## src/rtl/uart_cmd_parser_if.sv

```systemverilog
// rtl/uart_cmd_parser_if.sv - UART-side and datapath-side signal bundle of the command parser
interface uart_cmd_parser_if #(
   parameter int DW = 8,
   parameter int NW = 4,
   parameter int CH = 2
);
   logic          rx_interrupt;
   logic [DW-1:0] uart_data;
   logic [CH-1:0] full;
   logic          busy;
   logic          clear_interrupt;
   logic [CH-1:0] push;
   logic [DW-1:0] push_data;
   logic [NW-1:0] n_size;
   logic          start;
   logic          retransmit;
   logic          clear;
   logic          frame_err;
   logic [1:0]    err_code;

   modport master (
      output rx_interrupt, uart_data, full, busy,
      input  clear_interrupt, push, push_data, n_size, start, retransmit, clear,
             frame_err, err_code
   );

   modport slave (
      input  rx_interrupt, uart_data, full, busy,
      output clear_interrupt, push, push_data, n_size, start, retransmit, clear,
             frame_err, err_code
   );
endinterface

```

## src/rtl/uart_cmd_parser.sv

```systemverilog
// rtl/uart_cmd_parser.sv - framed UART command parser (FE LEN CMD payload EF)
// Drives push channels, the size register and control strobes; flags bad frames, overflow, timeout.
module uart_cmd_parser #(
   parameter int DW      = 8,
   parameter int NW      = 4,
   parameter int MAX_N   = 8,
   parameter int CH      = 2,
   parameter int TIMEOUT = 1023
) (
   input logic              clk,
   input logic              rst,
   uart_cmd_parser_if.slave bus
);
   localparam int            TW      = $clog2(TIMEOUT + 1);
   localparam logic [TW-1:0] T_LAST  = TW'(TIMEOUT - 1);
   localparam logic [NW-1:0] N_MAX   = NW'(MAX_N);
   localparam logic [3:0]    CH_N    = 4'(CH);
   localparam logic [7:0]    SOF     = 8'hFE;
   localparam logic [7:0]    EOF     = 8'hEF;
   localparam logic [7:0]    C_SET_N = 8'h01;
   localparam logic [7:0]    C_RTX   = 8'h02;
   localparam logic [7:0]    C_START = 8'h03;
   localparam logic [7:0]    C_CLEAR = 8'h0F;

   typedef enum logic [2:0] {IDLE, GET_LEN, GET_CMD, GET_PAY, GET_END} state_t;
   state_t state, state_nx;

   logic [7:0]    remaining, remaining_nx, len_q, len_nx, cmd_q, cmd_nx;
   logic [NW-1:0] pay_q, pay_nx, n_size_q, n_size_nx;
   logic [TW-1:0] tcnt, tcnt_nx;
   logic          frame_bad, frame_bad_nx;
   logic [CH-1:0] push_q, push_nx, ch_sel;
   logic [DW-1:0] push_data_q, push_data_nx;
   logic          ack_q, start_q, start_nx, rtx_q, rtx_nx, clr_q, clr_nx;
   logic          ferr_q, ferr_nx;
   logic [1:0]    code_q, code_nx, err_val;
   logic          err_set, is_data, ch_full, cmd_ok;
   logic [7:0]    rx_byte;

   assign rx_byte = bus.uart_data[7:0];

   always_comb begin
      is_data = (cmd_q[7:4] == 4'h1) && (cmd_q[3:0] < CH_N);
      ch_sel  = '0;
      ch_full = 1'b0;
      for (int i = 0; i < CH; i++) begin
         if (cmd_q[3:0] == 4'(i)) begin
            ch_sel[i] = 1'b1;
            ch_full   = bus.full[i];
         end
      end
   end

   always_comb begin
      case (cmd_q)
         C_SET_N:        cmd_ok = (len_q == 8'd2) && (pay_q != '0) && (pay_q <= N_MAX);
         C_RTX, C_CLEAR: cmd_ok = (len_q == 8'd1);
         C_START:        cmd_ok = (len_q == 8'd1) && !bus.busy;
         default:        cmd_ok = is_data;
      endcase
   end

   always_ff @(posedge clk) begin
      if (rst) state <= IDLE;
      else     state <= state_nx;
   end

   always_comb begin
      state_nx     = state;
      remaining_nx = remaining;
      len_nx       = len_q;
      cmd_nx       = cmd_q;
      pay_nx       = pay_q;
      n_size_nx    = n_size_q;
      tcnt_nx      = tcnt;
      frame_bad_nx = frame_bad;
      push_nx      = '0;
      push_data_nx = push_data_q;
      start_nx     = 1'b0;
      rtx_nx       = 1'b0;
      clr_nx       = 1'b0;
      ferr_nx      = ferr_q;
      code_nx      = code_q;
      err_set      = 1'b0;
      err_val      = 2'd0;

      // An arriving byte always reloads the idle counter, so it beats a same-cycle expiry.
      if (state == IDLE || bus.rx_interrupt) begin
         tcnt_nx = '0;
      end else if (tcnt == T_LAST) begin
         err_set  = 1'b1;
         err_val  = 2'd3;
         state_nx = IDLE;
         tcnt_nx  = '0;
      end else begin
         tcnt_nx = tcnt + 1'b1;
      end

      if (bus.rx_interrupt) begin
         case (state)
            IDLE: begin
               if (rx_byte == SOF) begin
                  state_nx     = GET_LEN;
                  frame_bad_nx = 1'b0;
               end
            end
            GET_LEN: begin
               if (rx_byte == 8'd0) begin
                  err_set  = 1'b1;
                  err_val  = 2'd1;
                  state_nx = IDLE;
               end else begin
                  len_nx       = rx_byte;
                  remaining_nx = rx_byte - 8'd1;
                  state_nx     = GET_CMD;
               end
            end
            GET_CMD: begin
               cmd_nx   = rx_byte;
               state_nx = (remaining != 8'd0) ? GET_PAY : GET_END;
            end
            GET_PAY: begin
               pay_nx       = rx_byte[NW-1:0];
               remaining_nx = remaining - 8'd1;
               if (remaining == 8'd1) state_nx = GET_END;
               if (is_data) begin
                  if (ch_full) begin
                     err_set = 1'b1;
                     err_val = 2'd2;
                  end else begin
                     push_nx      = ch_sel;
                     push_data_nx = bus.uart_data;
                  end
               end
            end
            GET_END: begin
               state_nx = IDLE;
               if (rx_byte == EOF && cmd_ok) begin
                  if (!frame_bad) ferr_nx = 1'b0;
                  if (cmd_q == C_SET_N) n_size_nx = pay_q;
                  start_nx = (cmd_q == C_START);
                  rtx_nx   = (cmd_q == C_RTX);
                  clr_nx   = (cmd_q == C_CLEAR);
               end else begin
                  err_set = 1'b1;
                  err_val = 2'd1;
               end
            end
            default: state_nx = IDLE;
         endcase
      end

      if (err_set) begin
         ferr_nx      = 1'b1;
         code_nx      = err_val;
         frame_bad_nx = 1'b1;
      end
   end

   always_ff @(posedge clk) begin
      if (rst) begin
         remaining   <= '0;
         len_q       <= '0;
         cmd_q       <= '0;
         pay_q       <= '0;
         n_size_q    <= NW'(1);
         tcnt        <= '0;
         frame_bad   <= 1'b0;
         push_q      <= '0;
         push_data_q <= '0;
         ack_q       <= 1'b0;
         start_q     <= 1'b0;
         rtx_q       <= 1'b0;
         clr_q       <= 1'b0;
         ferr_q      <= 1'b0;
         code_q      <= 2'd0;
      end else begin
         remaining   <= remaining_nx;
         len_q       <= len_nx;
         cmd_q       <= cmd_nx;
         pay_q       <= pay_nx;
         n_size_q    <= n_size_nx;
         tcnt        <= tcnt_nx;
         frame_bad   <= frame_bad_nx;
         push_q      <= push_nx;
         push_data_q <= push_data_nx;
         ack_q       <= bus.rx_interrupt;
         start_q     <= start_nx;
         rtx_q       <= rtx_nx;
         clr_q       <= clr_nx;
         ferr_q      <= ferr_nx;
         code_q      <= code_nx;
      end
   end

   assign bus.clear_interrupt = ack_q;
   assign bus.push            = push_q;
   assign bus.push_data       = push_data_q;
   assign bus.n_size          = n_size_q;
   assign bus.start           = start_q;
   assign bus.retransmit      = rtx_q;
   assign bus.clear           = clr_q;
   assign bus.frame_err       = ferr_q;
   assign bus.err_code        = code_q;
endmodule

```

## src/flat_wrapper.sv

```systemverilog
// flat-port wrapper written by rule: the top's interface ports become plain ports
module uart_cmd_parser_flat 
#(
   parameter int DW      = 8,
   parameter int NW      = 4,
   parameter int MAX_N   = 8,
   parameter int CH      = 2,
   parameter int TIMEOUT = 1023
)
  (clk, rst, bus_rx_interrupt, bus_uart_data, bus_full, bus_busy, bus_clear_interrupt, bus_push, bus_push_data, bus_n_size, bus_start, bus_retransmit, bus_clear, bus_frame_err, bus_err_code);
  uart_cmd_parser_if #(.DW(DW), .NW(NW), .CH(CH)) bus_i ();
  input logic clk;
  input logic rst;
  input wire logic [$bits(bus_i.rx_interrupt)-1:0] bus_rx_interrupt;
  input wire logic [$bits(bus_i.uart_data)-1:0] bus_uart_data;
  input wire logic [$bits(bus_i.full)-1:0] bus_full;
  input wire logic [$bits(bus_i.busy)-1:0] bus_busy;
  output wire logic [$bits(bus_i.clear_interrupt)-1:0] bus_clear_interrupt;
  output wire logic [$bits(bus_i.push)-1:0] bus_push;
  output wire logic [$bits(bus_i.push_data)-1:0] bus_push_data;
  output wire logic [$bits(bus_i.n_size)-1:0] bus_n_size;
  output wire logic [$bits(bus_i.start)-1:0] bus_start;
  output wire logic [$bits(bus_i.retransmit)-1:0] bus_retransmit;
  output wire logic [$bits(bus_i.clear)-1:0] bus_clear;
  output wire logic [$bits(bus_i.frame_err)-1:0] bus_frame_err;
  output wire logic [$bits(bus_i.err_code)-1:0] bus_err_code;
  assign bus_i.rx_interrupt = bus_rx_interrupt;
  assign bus_i.uart_data = bus_uart_data;
  assign bus_i.full = bus_full;
  assign bus_i.busy = bus_busy;
  assign bus_clear_interrupt = bus_i.clear_interrupt;
  assign bus_push = bus_i.push;
  assign bus_push_data = bus_i.push_data;
  assign bus_n_size = bus_i.n_size;
  assign bus_start = bus_i.start;
  assign bus_retransmit = bus_i.retransmit;
  assign bus_clear = bus_i.clear;
  assign bus_frame_err = bus_i.frame_err;
  assign bus_err_code = bus_i.err_code;
  uart_cmd_parser #(.DW(DW), .NW(NW), .MAX_N(MAX_N), .CH(CH), .TIMEOUT(TIMEOUT)) u_core (.clk(clk), .rst(rst), .bus(bus_i));
endmodule
```

## config.mk

```make
export PLATFORM = asap7
export DESIGN_NAME = uart_cmd_parser_flat
export DESIGN_NICKNAME = d
export VERILOG_FILES = /design/src/rtl/uart_cmd_parser_if.sv /design/src/rtl/uart_cmd_parser.sv /design/src/flat_wrapper.sv
export SDC_FILE = /design/constraint.sdc
export NUM_CORES = 1
export LEC_CHECK = 0
export BUFFER_PORTS_ARGS = -buffer_cell BUFx4_ASAP7_75t_R
export CORE_ASPECT_RATIO = 1.4
export CORE_MARGIN = 1.5
export CORE_UTILIZATION = 40
export CORNER = TC
export DETAILED_ROUTE_END_ITERATION = 10
export PLACE_DENSITY_LB_ADDON = 0.08
export SYNTH_ARGS = -nofsm -noshare
export SYNTH_HDL_FRONTEND = slang
export SYNTH_SLANG_ARGS = --single-unit
```

## constraint.sdc

```tcl
# times in ps, capacitances in fF
create_clock -name clk -period 720 [get_ports clk]
set_input_delay 144 -clock clk [delete_from_list [all_inputs] [get_ports clk]]
set_output_delay 144 -clock clk [all_outputs]
set_load 2 [all_outputs]
```

## asap7_excerpts/config.mk

```make
# Excerpt of asap7/config.mk
# The design's config.mk overrides what is set with ?=.
export DONT_USE_CELLS          = *x1p*_ASAP7* *xp*_ASAP7*
export DONT_USE_CELLS          += SDF* ICG*
export MIN_ROUTING_LAYER       ?= M2
export MIN_CLK_ROUTING_LAYER   ?= M4
export MAX_ROUTING_LAYER       ?= M7
```

## asap7_excerpts/tech.lef

```lef
# Excerpt of asap7/lef/asap7_tech_1x_201209.lef
LAYER M1
  TYPE ROUTING ;
  DIRECTION VERTICAL ;
  PITCH 0.036 ;
  WIDTH 0.018 ;
END M1
LAYER M2
  TYPE ROUTING ;
  DIRECTION HORIZONTAL ;
  WIDTH 0.018 ;
  PITCH 0.045 0.036 ;
END M2
LAYER M3
  TYPE ROUTING ;
  DIRECTION VERTICAL ;
  PITCH 0.036 ;
  WIDTH 0.018 ;
END M3
LAYER M4
  TYPE ROUTING ;
  DIRECTION HORIZONTAL ;
  PITCH 0.048 ;
  WIDTH 0.024 ;
END M4
LAYER M5
  TYPE ROUTING ;
  DIRECTION VERTICAL ;
  PITCH 0.048 ;
  WIDTH 0.024 ;
END M5
LAYER M6
  TYPE ROUTING ;
  DIRECTION HORIZONTAL ;
  PITCH 0.064 ;
  WIDTH 0.032 ;
END M6
LAYER M7
  TYPE ROUTING ;
  DIRECTION VERTICAL ;
  PITCH 0.064 ;
  WIDTH 0.032 ;
  TYPE ROUTING ;
  DIRECTION VERTICAL ;
END M7
# Excerpt of asap7/lef/asap7sc7p5t_28_R_1x_220121a.lef
SITE asap7sc7p5t
  CLASS CORE ;
  SIZE 0.054 BY 0.270 ;
END asap7sc7p5t
```

## asap7_excerpts/setRC.tcl

```tcl
# Excerpt of asap7/setRC.tcl
# Resistance in kohm and capacitance in fF, per um of wire. Final timing uses extracted values instead.
set_layer_rc -layer M2 -resistance 4.62311E-02 -capacitance 1.84542E-01
set_layer_rc -layer M3 -resistance 3.63251E-02 -capacitance 1.53955E-01
set_layer_rc -layer M4 -resistance 2.03083E-02 -capacitance 1.89434E-01
set_layer_rc -layer M5 -resistance 1.93005E-02 -capacitance 1.71593E-01
set_layer_rc -layer M6 -resistance 1.18619E-02 -capacitance 1.76146E-01
set_layer_rc -layer M7 -resistance 1.25311E-02 -capacitance 1.47030E-01
set_wire_rc -signal -resistance 3.23151E-02 -capacitance 1.73323E-01
set_wire_rc -clock -resistance 5.13971E-02 -capacitance 1.44549E-01
```

## asap7_excerpts/cells.lib

```liberty
/* An excerpt, not the whole library; the values are those that the flow read. It holds, for a
   selection of cell families, the type with the most total area after synthesis of the first run.
   It also covers part of the worst setup path after layout of the first run. Some of that path's
   arcs have their delay table, in full. All files have the units and conditions of the first.
   Everything else is left out. */
/* asap7/lib/NLDM/asap7sc7p5t_OA_RVT_TT_nldm_211120.lib.gz */
library (asap7sc7p5t_OA_RVT_TT_nldm_211120) {
  delay_model : table_lookup;
  capacitive_load_unit (1,ff);
  leakage_power_unit : "1pW";
  time_unit : "1ps";
  voltage_unit : "1V";
  input_threshold_pct_fall : 50;
  input_threshold_pct_rise : 50;
  nom_temperature : 25;
  nom_voltage : 0.7;
  output_threshold_pct_fall : 50;
  output_threshold_pct_rise : 50;
  slew_lower_threshold_pct_fall : 10;
  slew_lower_threshold_pct_rise : 10;
  slew_upper_threshold_pct_fall : 90;
  slew_upper_threshold_pct_rise : 90;
  operating_conditions (PVT_0P7V_25C) {
    process : 1;
    temperature : 25;
    voltage : 0.7;
  }
  cell (OA211x2_ASAP7_75t_R) {
    area : 0.11664;
    leakage_power () {
      value : 158.446;
    }
    pin (Y) {
      direction : output;
      function : "(A1 * B * C) + (A2 * B * C)";
      max_capacitance : 92.16;
    }
    pin (A1) {
      direction : input;
      capacitance : 0.488092;
      rise_capacitance : 0.483123;
      fall_capacitance : 0.488092;
    }
    pin (A2) {
      direction : input;
      capacitance : 0.516908;
      rise_capacitance : 0.516651;
      fall_capacitance : 0.516908;
    }
    pin (B) {
      direction : input;
      capacitance : 0.393812;
      rise_capacitance : 0.393812;
      fall_capacitance : 0.387549;
    }
    pin (C) {
      direction : input;
      capacitance : 0.404454;
      rise_capacitance : 0.404454;
      fall_capacitance : 0.395856;
    }
  }
}
/* asap7/lib/NLDM/asap7sc7p5t_SEQ_RVT_TT_nldm_220123.lib */
library (asap7sc7p5t_SEQ_RVT_TT_nldm_220123) {
  cell (DFFHQNx1_ASAP7_75t_R) {
    area : 0.2916;
    leakage_power () {
      value : 229.737;
    }
    pin (QN) {
      direction : output;
      function : "IQN";
      max_capacitance : 46.08;
    }
    pin (CLK) {
      direction : input;
      capacitance : 0.474736;
      rise_capacitance : 0.474467;
      fall_capacitance : 0.474736;
    }
    pin (D) {
      direction : input;
      capacitance : 0.558822;
      rise_capacitance : 0.558822;
      fall_capacitance : 0.555706;
    }
    ff (IQN,IQNN) {
      clocked_on : "CLK";
      next_state : "!D";
    }
  }
}
/* asap7/lib/NLDM/asap7sc7p5t_SIMPLE_RVT_TT_nldm_211120.lib.gz */
library (asap7sc7p5t_SIMPLE_RVT_TT_nldm_211120) {
  lu_table_template (delay_template_7x7_x1) {
    variable_1 : input_net_transition;
    variable_2 : total_output_net_capacitance;
  }
  cell (AND3x1_ASAP7_75t_R) {
    area : 0.08748;
    leakage_power () {
      value : 100.76;
    }
    pin (Y) {
      direction : output;
      function : "(A * B * C)";
      max_capacitance : 46.08;
    }
    pin (A) {
      direction : input;
      capacitance : 0.589755;
      rise_capacitance : 0.589102;
      fall_capacitance : 0.589755;
    }
    pin (B) {
      direction : input;
      capacitance : 0.553015;
      rise_capacitance : 0.553015;
      fall_capacitance : 0.541101;
    }
    pin (C) {
      direction : input;
      capacitance : 0.55229;
      rise_capacitance : 0.55229;
      fall_capacitance : 0.539277;
    }
  }
  cell (AND3x2_ASAP7_75t_R) {
    area : 0.10206;
    pin (Y) {
      direction : output;
      function : "(A * B * C)";
      max_capacitance : 92.16;
      timing () {
        related_pin : "A";
        timing_sense : positive_unate;
        timing_type : combinational;
        cell_fall (delay_template_7x7_x1) {
          index_1 ("5, 10, 20, 40, 80, 160, 320");
          index_2 ("1.44, 2.88, 5.76, 11.52, 23.04, 46.08, 92.16");
          values ( \
            "16.31, 19.2358, 24.3309, 33.9021, 52.7322, 90.2033, 165.076", \
            "18.1642, 21.0915, 26.1966, 35.777, 54.582, 92.0758, 166.945", \
            "21.6895, 24.5853, 29.6559, 39.1871, 57.9993, 95.4883, 170.365", \
            "27.4956, 30.462, 35.7047, 45.2782, 64.0371, 101.276, 176.158", \
            "35.2463, 38.5183, 43.8964, 53.6535, 72.5026, 109.909, 184.765", \
            "45.4911, 49.1314, 54.8785, 64.8117, 83.7163, 121.234, 196.166", \
            "58.6939, 62.9356, 69.3804, 79.8679, 98.8393, 136.283, 210.86" \
          );
        }
      }
    }
    pin (A) {
      direction : input;
      capacitance : 0.590458;
      rise_capacitance : 0.589166;
      fall_capacitance : 0.590458;
    }
    pin (B) {
      direction : input;
      capacitance : 0.550805;
      rise_capacitance : 0.550805;
      fall_capacitance : 0.539369;
    }
    pin (C) {
      direction : input;
      capacitance : 0.584114;
      rise_capacitance : 0.584114;
      fall_capacitance : 0.571866;
    }
  }
  cell (NAND2x2_ASAP7_75t_R) {
    area : 0.1458;
    pin (Y) {
      direction : output;
      function : "(!A) + (!B)";
      max_capacitance : 92.16;
      timing () {
        related_pin : "B";
        timing_sense : negative_unate;
        timing_type : combinational;
        cell_rise (delay_template_7x7_x1) {
          index_1 ("5, 10, 20, 40, 80, 160, 320");
          index_2 ("1.44, 2.88, 5.76, 11.52, 23.04, 46.08, 92.16");
          values ( \
            "8.55846, 11.6375, 17.5814, 29.141, 52.0179, 97.6616, 188.907", \
            "10.295, 13.3457, 19.2224, 30.8196, 53.7091, 99.3381, 190.594", \
            "13.4508, 16.9193, 22.8014, 34.3481, 57.3793, 103.087, 194.19", \
            "17.9853, 22.6464, 30.0821, 42.0118, 64.8345, 110.384, 201.503", \
            "24.4276, 30.8978, 40.9095, 56.0028, 79.8764, 125.16, 216.191", \
            "33.6499, 42.5444, 56.2274, 77.4247, 108.551, 155.981, 247.081", \
            "47.8284, 59.1631, 78.1231, 107.036, 149.713, 212.42, 307.624" \
          );
        }
      }
    }
    pin (A) {
      direction : input;
      capacitance : 1.92205;
      rise_capacitance : 1.92205;
      fall_capacitance : 1.84754;
    }
    pin (B) {
      direction : input;
      capacitance : 2.03952;
      rise_capacitance : 2.03814;
      fall_capacitance : 2.03952;
    }
  }
  cell (OR4x1_ASAP7_75t_R) {
    area : 0.10206;
    pin (Y) {
      direction : output;
      function : "(A) + (B) + (C) + (D)";
      max_capacitance : 46.08;
      timing () {
        related_pin : "D";
        timing_sense : positive_unate;
        timing_type : combinational;
        cell_fall (delay_template_7x7_x1) {
          index_1 ("5, 10, 20, 40, 80, 160, 320");
          index_2 ("0.72, 1.44, 2.88, 5.76, 11.52, 23.04, 46.08");
          values ( \
            "36.674, 40.7448, 47.3437, 58.3922, 78.1093, 115.792, 190.54", \
            "37.6846, 41.7428, 48.3407, 59.393, 79.099, 116.809, 191.546", \
            "39.549, 43.6281, 50.2253, 61.2706, 80.98, 118.685, 193.412", \
            "42.9612, 47.0284, 53.5922, 64.6341, 84.3385, 122.039, 196.768", \
            "47.8582, 52.0525, 58.8766, 70.0989, 89.9795, 127.712, 202.461", \
            "54.7942, 59.236, 66.3184, 77.8726, 98.0583, 136.125, 210.858", \
            "65.7483, 70.5089, 78.165, 90.1969, 110.737, 148.931, 224.166" \
          );
        }
      }
    }
    pin (A) {
      direction : input;
      capacitance : 0.596175;
      rise_capacitance : 0.596175;
      fall_capacitance : 0.592498;
    }
    pin (B) {
      direction : input;
      capacitance : 0.551855;
      rise_capacitance : 0.541074;
      fall_capacitance : 0.551855;
    }
    pin (C) {
      direction : input;
      capacitance : 0.547777;
      rise_capacitance : 0.537029;
      fall_capacitance : 0.547777;
    }
    pin (D) {
      direction : input;
      capacitance : 0.567232;
      rise_capacitance : 0.554792;
      fall_capacitance : 0.567232;
    }
  }
}
```

# The excerpt's cells in the synthesized netlist of the first run
# cell_type count area_um2
set synth_cells_by_type {}
lappend synth_cells_by_type {DFFHQNx1 63 18.371}
lappend synth_cells_by_type {OA211x2 31 3.616}
lappend synth_cells_by_type {AND3x1 33 2.887}
lappend synth_cells_by_type {OR4x1 7 0.714}
lappend synth_cells_by_type {NAND2x2 1 0.146}
lappend synth_cells_by_type {AND3x2 1 0.102}
lappend synth_cells_by_type {{other types (26)} 233 20.660}
lappend synth_cells_by_type {{all cells} 369 46.496}

# Slew, load and delay along the final worst setup path of the first run
# With extracted wires. A load is pins plus wire; the timer also models wire resistance, so a delay can differ from the table's value at that load.
dict set report layout_path_start {
  kind {input to register}
  input_arrival_ps 144.0
}
# cell_type arc edges input_wire_delay_ps input_transition_ps fanout output_load_fF cell_delay_ps
set layout_path_arcs {}
lappend layout_path_arcs {BUFx4 {A -> Y} {fall -> fall} 0.0 0.2 7 5.54 27.6}
lappend layout_path_arcs {OR4x1 {D -> Y} {fall -> fall} 1.2 18.5 5 3.93 53.7}
lappend layout_path_arcs {OR5x2 {E -> Y} {fall -> fall} 0.6 37.3 6 5.03 72.5}
lappend layout_path_arcs {OA21x2 {A2 -> Y} {fall -> fall} 0.5 34.8 10 8.64 46.1}
lappend layout_path_arcs {AND3x2 {A -> Y} {fall -> fall} 0.8 38.5 10 9.19 39.1}
lappend layout_path_arcs {NAND2x2 {B -> Y} {fall -> rise} 3.2 39.6 8 5.06 28.0}
lappend layout_path_arcs {OA211x2 {A2 -> Y} {rise -> rise} 0.4 45.3 1 0.60 34.2}
dict set report layout_capture {
  arrival_ps 451.9
  required_ps 767.4
  path_slack_ps 315.5
}

==> summary.md, run 1 <==
| Metric | Value |
|---|---|
| Critical path's largest stage delay | `just over 70 ps` |
| First-pass GRT wire length | `1463 um` |
| Antenna diodes | `0` |
| Latest clock arrival within the worst-skew pair | `just over 60 ps` |
| Final nets | `~410` |
| Max-capacitance violation count | `0` |
| Clock-pin slew of the registers on the worst-case setup and hold paths | `19 ps` |
| Crit share post-route | `56.18%` |
| RSZ-0062 raised after global routing | `no` |
| Setup TNS | `0 ps` |
| Total net switching power | `slightly below 0.04 mW` |
| Layout cell share with drive strength beyond 1 | `approximately a third` |
| CTS sink cnt | `63` |
| Post-layout min period | `a little over 400 ps` |
| CP Data Required Time | `767 ps` |
| Sequential Power Share | `around 57%` |
| Via count | `approximately 3.3k` |
| Sequential area share after synthesis | `about two fifths` |
| Area Growth Syn to Fin | `12.10%` |
| PnR worst setup slack | `roughly 320 ps` |
| Internal | `0.1427 mW` |
| CTS buffer count | `9` |
| Synth top area share | `39.51%` |
| Distinct cell type count after synthesis | `32` |
| Starting DRT DRC Count | `87` |
| Critical path origin | `bus_uart_data[3]` |
| Final Non-Filler Cells | `485` |
| Max-slew violation count | `0` |
| #FFs+latches synth | `63` |
| Vias per cell | `between 6 and 7` |
| Area contributors post-synth | `DFFHQNx1 40%, OA211x2 7.8%, AND3x1 6.2%, NAND2x1 6.0%, AO21x1 4.5%` |
| Comb pwr share | `around 4.7%` |
| Endpoints failing hold | `0` |
| Worst slew margin | `approximately 52%` |
| Max clock buf depth | `2` |
| Worst VDD drop | `952.8 uV` |
| Clock Skews | `around 3.6 ps` |
| # DRC | `0` |
| Final core occ | `a little under half` |
| Main flop type after synthesis | `DFFHQNx1` |
| # setup viols final | `0` |
| Rows | `between 40 and 50` |
| CP Capture Type | `flip-flop` |
| Starting Density | `around two fifths` |
| Largest net degree at the start of global routing | `31` |
| P_leak | `52.32 nW` |
| PwrDens | `3500 nW/um2` |
| Die Ht | `15.76 um` |
| DRT Pass-1 Iters | `4` |
| Reg-to-Reg Start | `u_core.state[0]` |
| Post-synthesis cell count | `around 370` |
| Kind of critical path | `in2reg` |
| Critical Path AT | `452 ps` |
| Die Area | `190.8 um2` |
| WL/cell | `1.944 um` |
| Fmax | `roughly 2.5 GHz` |
| Post-Synthesis Cell Area | `between 40 and 50 um2` |
| Via count of the first global-routing pass | `2967` |
| Crit-path cells | `BUFx4 > OR4x1 > OR5x2 > OA21x2 > AND3x2 > NAND2x2 > OA211x2` |
| Least-Margin Pin Slew | `152.0 ps` |
| H-tree depth | `3` |
| Avg Inst Size Synth | `~0.13 um2` |
| Routed Antenna Nets | `0` |
| Final GP Congestion | `a little over 0.5` |
| Fillers | `between 600 and 700` |
| Post-CTS setup buffers | `0` |
| CTS root buf | `BUFx4` |
| Net Count, Synth | `roughly 380` |
| Post-synth top cells | `63 x DFFHQNx1, 44 x INVx1, 33 x AND3x1` |
| Post-cts resize count | `0` |
| Hold_sp | `u_core.frame_bad` |
| DP Cell Count | `roughly 470` |
| Syn. warnings | `1` |
| CP Max Fanout | `10` |
| Place WS | `about 250 ps` |
| Status | `finished, final reports clean` |
| Post-synth top area cell | `DFFHQNx1` |
| GRT Resource Usage Total | `between 6 and 7%` |
| Clock power share | `roughly two fifths` |
| Crit start category | `primary input` |
| I/O Buffers | `34` |
| Cts-stage hold buffer count | `0` |
| Net Sw Frac | `21.72%` |
| Slowest cell on the critical path | `OR5x2` |
| Core area | `between 100 and 150 um2` |
| Async SR Flop Fraction | `0%` |
| Final HPWL DP | `roughly 700 um` |
| IO Count | `35` |
| TritonCTS clock tree | `done` |
| Hold Crit Class | `reg2reg` |
| Top-count cell post-synth | `DFFHQNx1` |
| GRT Residual Overflow | `0` |
| Routed Wire Length | `around 940 um` |
| Overall die width | `around 12 um` |
## area by class of cell
| type | instances | area, um2 | share of cell area, % |
|---|---|---|---|
| clock buffers | 13 | 1.473 | 2.825 |
| well taps | 92 | 2.683 | 5.147 |
| repair buffers | 35 | 3.558 | 6.825 |
| flip-flops and latches | 63 | 18.37 | 35.24 |
| multi-input cells | 238 | 24.12 | 46.27 |
| inverters | 44 | 1.925 | 3.692 |
## worst max-delay path, delay by kind of cell
family | cells | cell delay, ps
AOI/OAI and AO/OA | 2 | 80
buffers and inverters | 1 | 28
and+or+nand+nor | 4 | 193
## cell usage in the layout, fill, tap and decap left out
cell type,instances
BUFx10,1
OR4x1,7
XOR2x2,3
NAND3x1,2
OAI21x1,8
NOR2x1,8
NAND2x2,1
INVx1,44
AND2x2,21
AO21x1,24
BUFx4,43
OR2x2,5
AOI21x1,6
OA21x2,12
OA211x2,31
OR5x2,1
BUFx3,1
NOR3x1,2
AOI211x1,1
NAND2x1,32
AO221x1,2
AND3x1,33
AND3x2,1
OAI22x1,3
BUFx4f,3
AO32x1,3
OA22x2,1
DFFHQNx1,63
AND4x1,9
AO33x2,1
OR3x1,13
AND5x1,5
XNOR2x2,3
## power groups by stage
stage | Combinational (mW) | Sequential (mW) | Clock (mW)
3_5_place_dp | 0.00865 | 0.107 | 0
3_3_place_gp | 0.00866 | 0.107 | 0
6_report | 0.00857 | 0.103 | 0.0705
5_1_grt | 0.00909 | 0.103 | 0.0749
4_1_cts | 0.00866 | 0.103 | 0.0719
2_1_floorplan | 0.00567 | 0.107 | 0
## worst paths after layout
kind                                           endpoint  slack [ps]  depth (start not counted)
worst min register to register         u_core.frame_bad          64                          2
worst max register to register       u_core.bus.push[1]         350                          6
worst min-delay path                   u_core.frame_bad          64                          2
worst max-delay path            u_core.bus.push_data[6]         315                          7
## metrics by stage
step / power [mW] / hold WS [ps] / area [um2]
global route: 0.1871 / 67.28 / 52.12
finish: 0.1824 / 64.01 / 52.12
detailed placement: 0.1161 / 63.33 / 50.65
global placement: 0.1161 / 64.49 / 50.65
CTS: 0.1838 / 64.00 / 52.12
floorplan: 0.1131 / 59.98 / 46.50
## registers in the layout (all words and copies together), names as in the netlist
signal	cells
u_core.bus.clear	1
u_core.state	3
u_core.bus.retransmit	1
u_core.bus.push_data	8
u_core.tcnt	10
u_core.bus.push	2
u_core.bus.n_size	4
u_core.frame_bad	1
u_core.remaining	8
u_core.pay_q	4
u_core.bus.start	1
u_core.bus.frame_err	1
u_core.bus.err_code	2
u_core.len_q	8
u_core.bus.clear_interrupt	1
u_core.cmd_q	8
## kinds of logic after synthesis
family                 Yosys count  synth area share [%]
AND/OR/NAND/NOR                140                 28.03
AO/OA/AOI/OAI                   92                 21.76
buffers and inverters           68                 8.623
flip-flops                      63                 39.51
XOR/XNOR                         6                 2.070
## layer usage
layer	track usage (%)	share of wire, %	wire [um]	vias to the layer above
M1	-	-	-	1325
M2	12.98	40	378	1812
M3	12.45	51	479	154
M4	1.465	6.2	58	30
M5	2.220	2.8	26	0
M6	0	0	0	0
M7	0	0	0	-
(Power assumes the default switching activity.)
==> run 2: changes to the inputs <==
==> constraint.sdc (replaced) <==
# times in ps, capacitances in fF
create_clock -name clk -period 380 [get_ports clk]
set_input_delay 76 -clock clk [delete_from_list [all_inputs] [get_ports clk]]
set_output_delay 76 -clock clk [all_outputs]
set_load 2 [all_outputs]
==> run 2 against run 1 <==
Final area rose by 3.9%. Global-route usage rose by 0.33 points. Core utilization up 1.8 points. Sequential cell count unchanged. Clock skew grew 1.2 ps. Final cell count rose by 3.5%. Critical path depth shrank 1. Register-to-register slack worse by 290 ps. First-iteration DRC count grew 1.1%. Die area did not move. Non-clock buffer count is 14 higher.
==> summary.md, run 2 (same netlist as run 1, synthesis figures left out) <==
| Metric | Value |
|---|---|
| Latest clock arrival within the worst-skew pair | `~63 ps` |
| Least-Margin Pin Slew | `between 150 and 200 ps` |
| CP Max Fanout | `8` |
| Worst VDD drop | `2646 uV` |
| CTS sink cnt | `63` |
| DP Cell Count | `around 490` |
| Rows | `between 40 and 50` |
| CTS buffer count | `9` |
| Largest net degree at the start of global routing | `19` |
| Overall die width | `12.11 um` |
| Via count of the first global-routing pass | `between 3k and 4k` |
| Post-DP Area | `between 50 and 60 um2` |
| First-pass GRT wire length | `roughly 1500 um` |
| Status | `finished, final reports clean` |
| Register name with the most flops | `u_core.tcnt` |
| H-tree depth | `3` |
| Die Area | `around 190 um2` |
| Max clock buf depth | `2` |
| # setup viols final | `0` |
| Routed Wire Length | `978 um` |
| Final nets | `approximately 420` |
| Max-capacitance violation count | `0` |
| Clock-pin slew of the registers on the worst-case setup and hold paths | `roughly 24 ps` |
| Starting Density | `around two fifths` |
| Post-cts resize count | `0` |
| Commonest non-fill, non-tap cells in the layout | `63 x DFFHQNx1, 44 x INVx1, 43 x BUFx4, 33 x AND3x1, 32 x NAND2x1` |
| Post-layout min period | `316.5 ps` |
| Setup TNS | `0 ps` |
| # DRC | `0` |
| Critical Path AT | `between 300 and 400 ps` |
| Final core occ | `48.06%` |
| Critical path's largest stage delay | `about 80 ps` |
| CP Data Required Time | `about 430 ps` |
| Hold Crit Class | `in2reg` |
| PwrDens | `about 7400 nW/um2` |
| Crit start category | `flip-flop` |
| CTS root buf | `BUFx4` |
| Buffer and inverter count on the worst path | `0` |
| Kind of critical path | `reg2reg` |
| DRT Pass-1 Iters | `2` |
| Die Ht | `15.76 um` |
| Vias per cell | `about 6.8` |
| I/O Buffers | `34` |
| Final GP Congestion | `0.5149` |
| Area Growth Syn to Fin | `16.46%` |
| Most common cell after layout, fill and taps aside | `DFFHQNx1` |
| CP Capture Type | `flip-flop` |
| P_leak | `55.92 nW` |
| RSZ-0062 raised after global routing | `no` |
| Cts-stage hold buffer count | `0` |
| Routed Antenna Nets | `0` |
| Worst slew margin | `between 50% and 60%` |
| Starting DRT DRC Count | `88` |
| Via count | `about 3.4k` |
| GRT Resource Usage Total | `roughly 6.3%` |
| Final HPWL DP | `719.5 um` |
| Crit-path cells | `AND3x1 > AND5x1 > OA21x2 > AND3x1 > OR2x2 > AO21x1` |
| IO Count | `35` |
| Final Non-Filler Cells | `between 500 and 600` |
| Layout cell share with drive strength beyond 1 | `about 35%` |
| Endpoints failing hold | `0` |
| GRT Residual Overflow | `0` |
| Most common cell type on the critical path | `AND3x1` |
| Post-CTS setup buffers | `0` |
| Crit share post-route | `between 80% and 90%` |
| CP delay by family, top | `simple AND/OR/NAND/NOR gates` |
| Antenna diodes | `0` |
| Design Area, Final | `around 54 um2` |
| WL/cell | `about 2 um` |
| Core area | `between 100 and 150 um2` |
| Reg2Reg Setup Slack | `63 ps` |
| Clock Skews | `4.816 ps` |
| Fmax | `about 3.2 GHz` |
| Max FFs per register | `10` |
| TritonCTS clock tree | `done` |
| Max-slew violation count | `0` |
| Fillers | `between 600 and 700` |
| Slowest cell on the critical path | `DFFHQNx1` |
## run 2: changes by cell type in the layout (fill, tap and decap cells not counted), sizes merged
| cell | previous run | this run |
|---|---|---|
| INV | 44 | 46 |
| BUF | 48 | 63 |
## run 2: routing by layer
metal  global-route usage (%)  routed length [um]  part of all wire, %
M5                      2.284                  27                  2.8
M3                      13.37                 501                   51
M6                          0                   0                    0
M4                      1.506                  62                  6.3
M2                      13.50                 387                   40
M7                          0                   0                    0
## run 2: final timing paths
| check | start | to | cells past startpoint |
|---|---|---|---|
| max | u_core.cmd_q[3] | u_core.bus.n_size[0] | 6 |
| min | rst | u_core.bus.err_code[0] | 2 |
| max reg2reg | u_core.cmd_q[3] | u_core.bus.n_size[0] | 6 |
| min reg2reg | u_core.len_q[0] | u_core.len_q[0] | 1 |
## run 2: through the flow
stage          setup slack (ps)  total power, mW  hold slack (ps)
3_3_place_gp              25.81           0.2217            63.99
5_1_grt                   51.48           0.4079            39.48
2_1_floorplan             11.30           0.2143            59.98
4_1_cts                   60.62           0.4010            40.40
3_5_place_dp              22.32           0.2217            64.51
6_report                  63.46           0.3993            41.08
## run 2: where the power goes
group	internal, mW	total (mW)	switching [mW]	leakage, nW
registers	0.195	0.195	0.000114	13.8
clock network	0.109	0.186	0.0766	3.05
logic	0.00812	0.0180	0.00983	39.1
## run 2: final cells by class
type	instances	area (um2)	area share [%]
multi-input combinational	238	24.12	44.53
clock inverter	2	0.1750	0.3231
timing repair buffer	49	4.782	8.831
inverter	44	1.925	3.554
sequential	63	18.37	33.93
clock buffer	14	2.100	3.877
tap	92	2.683	4.954
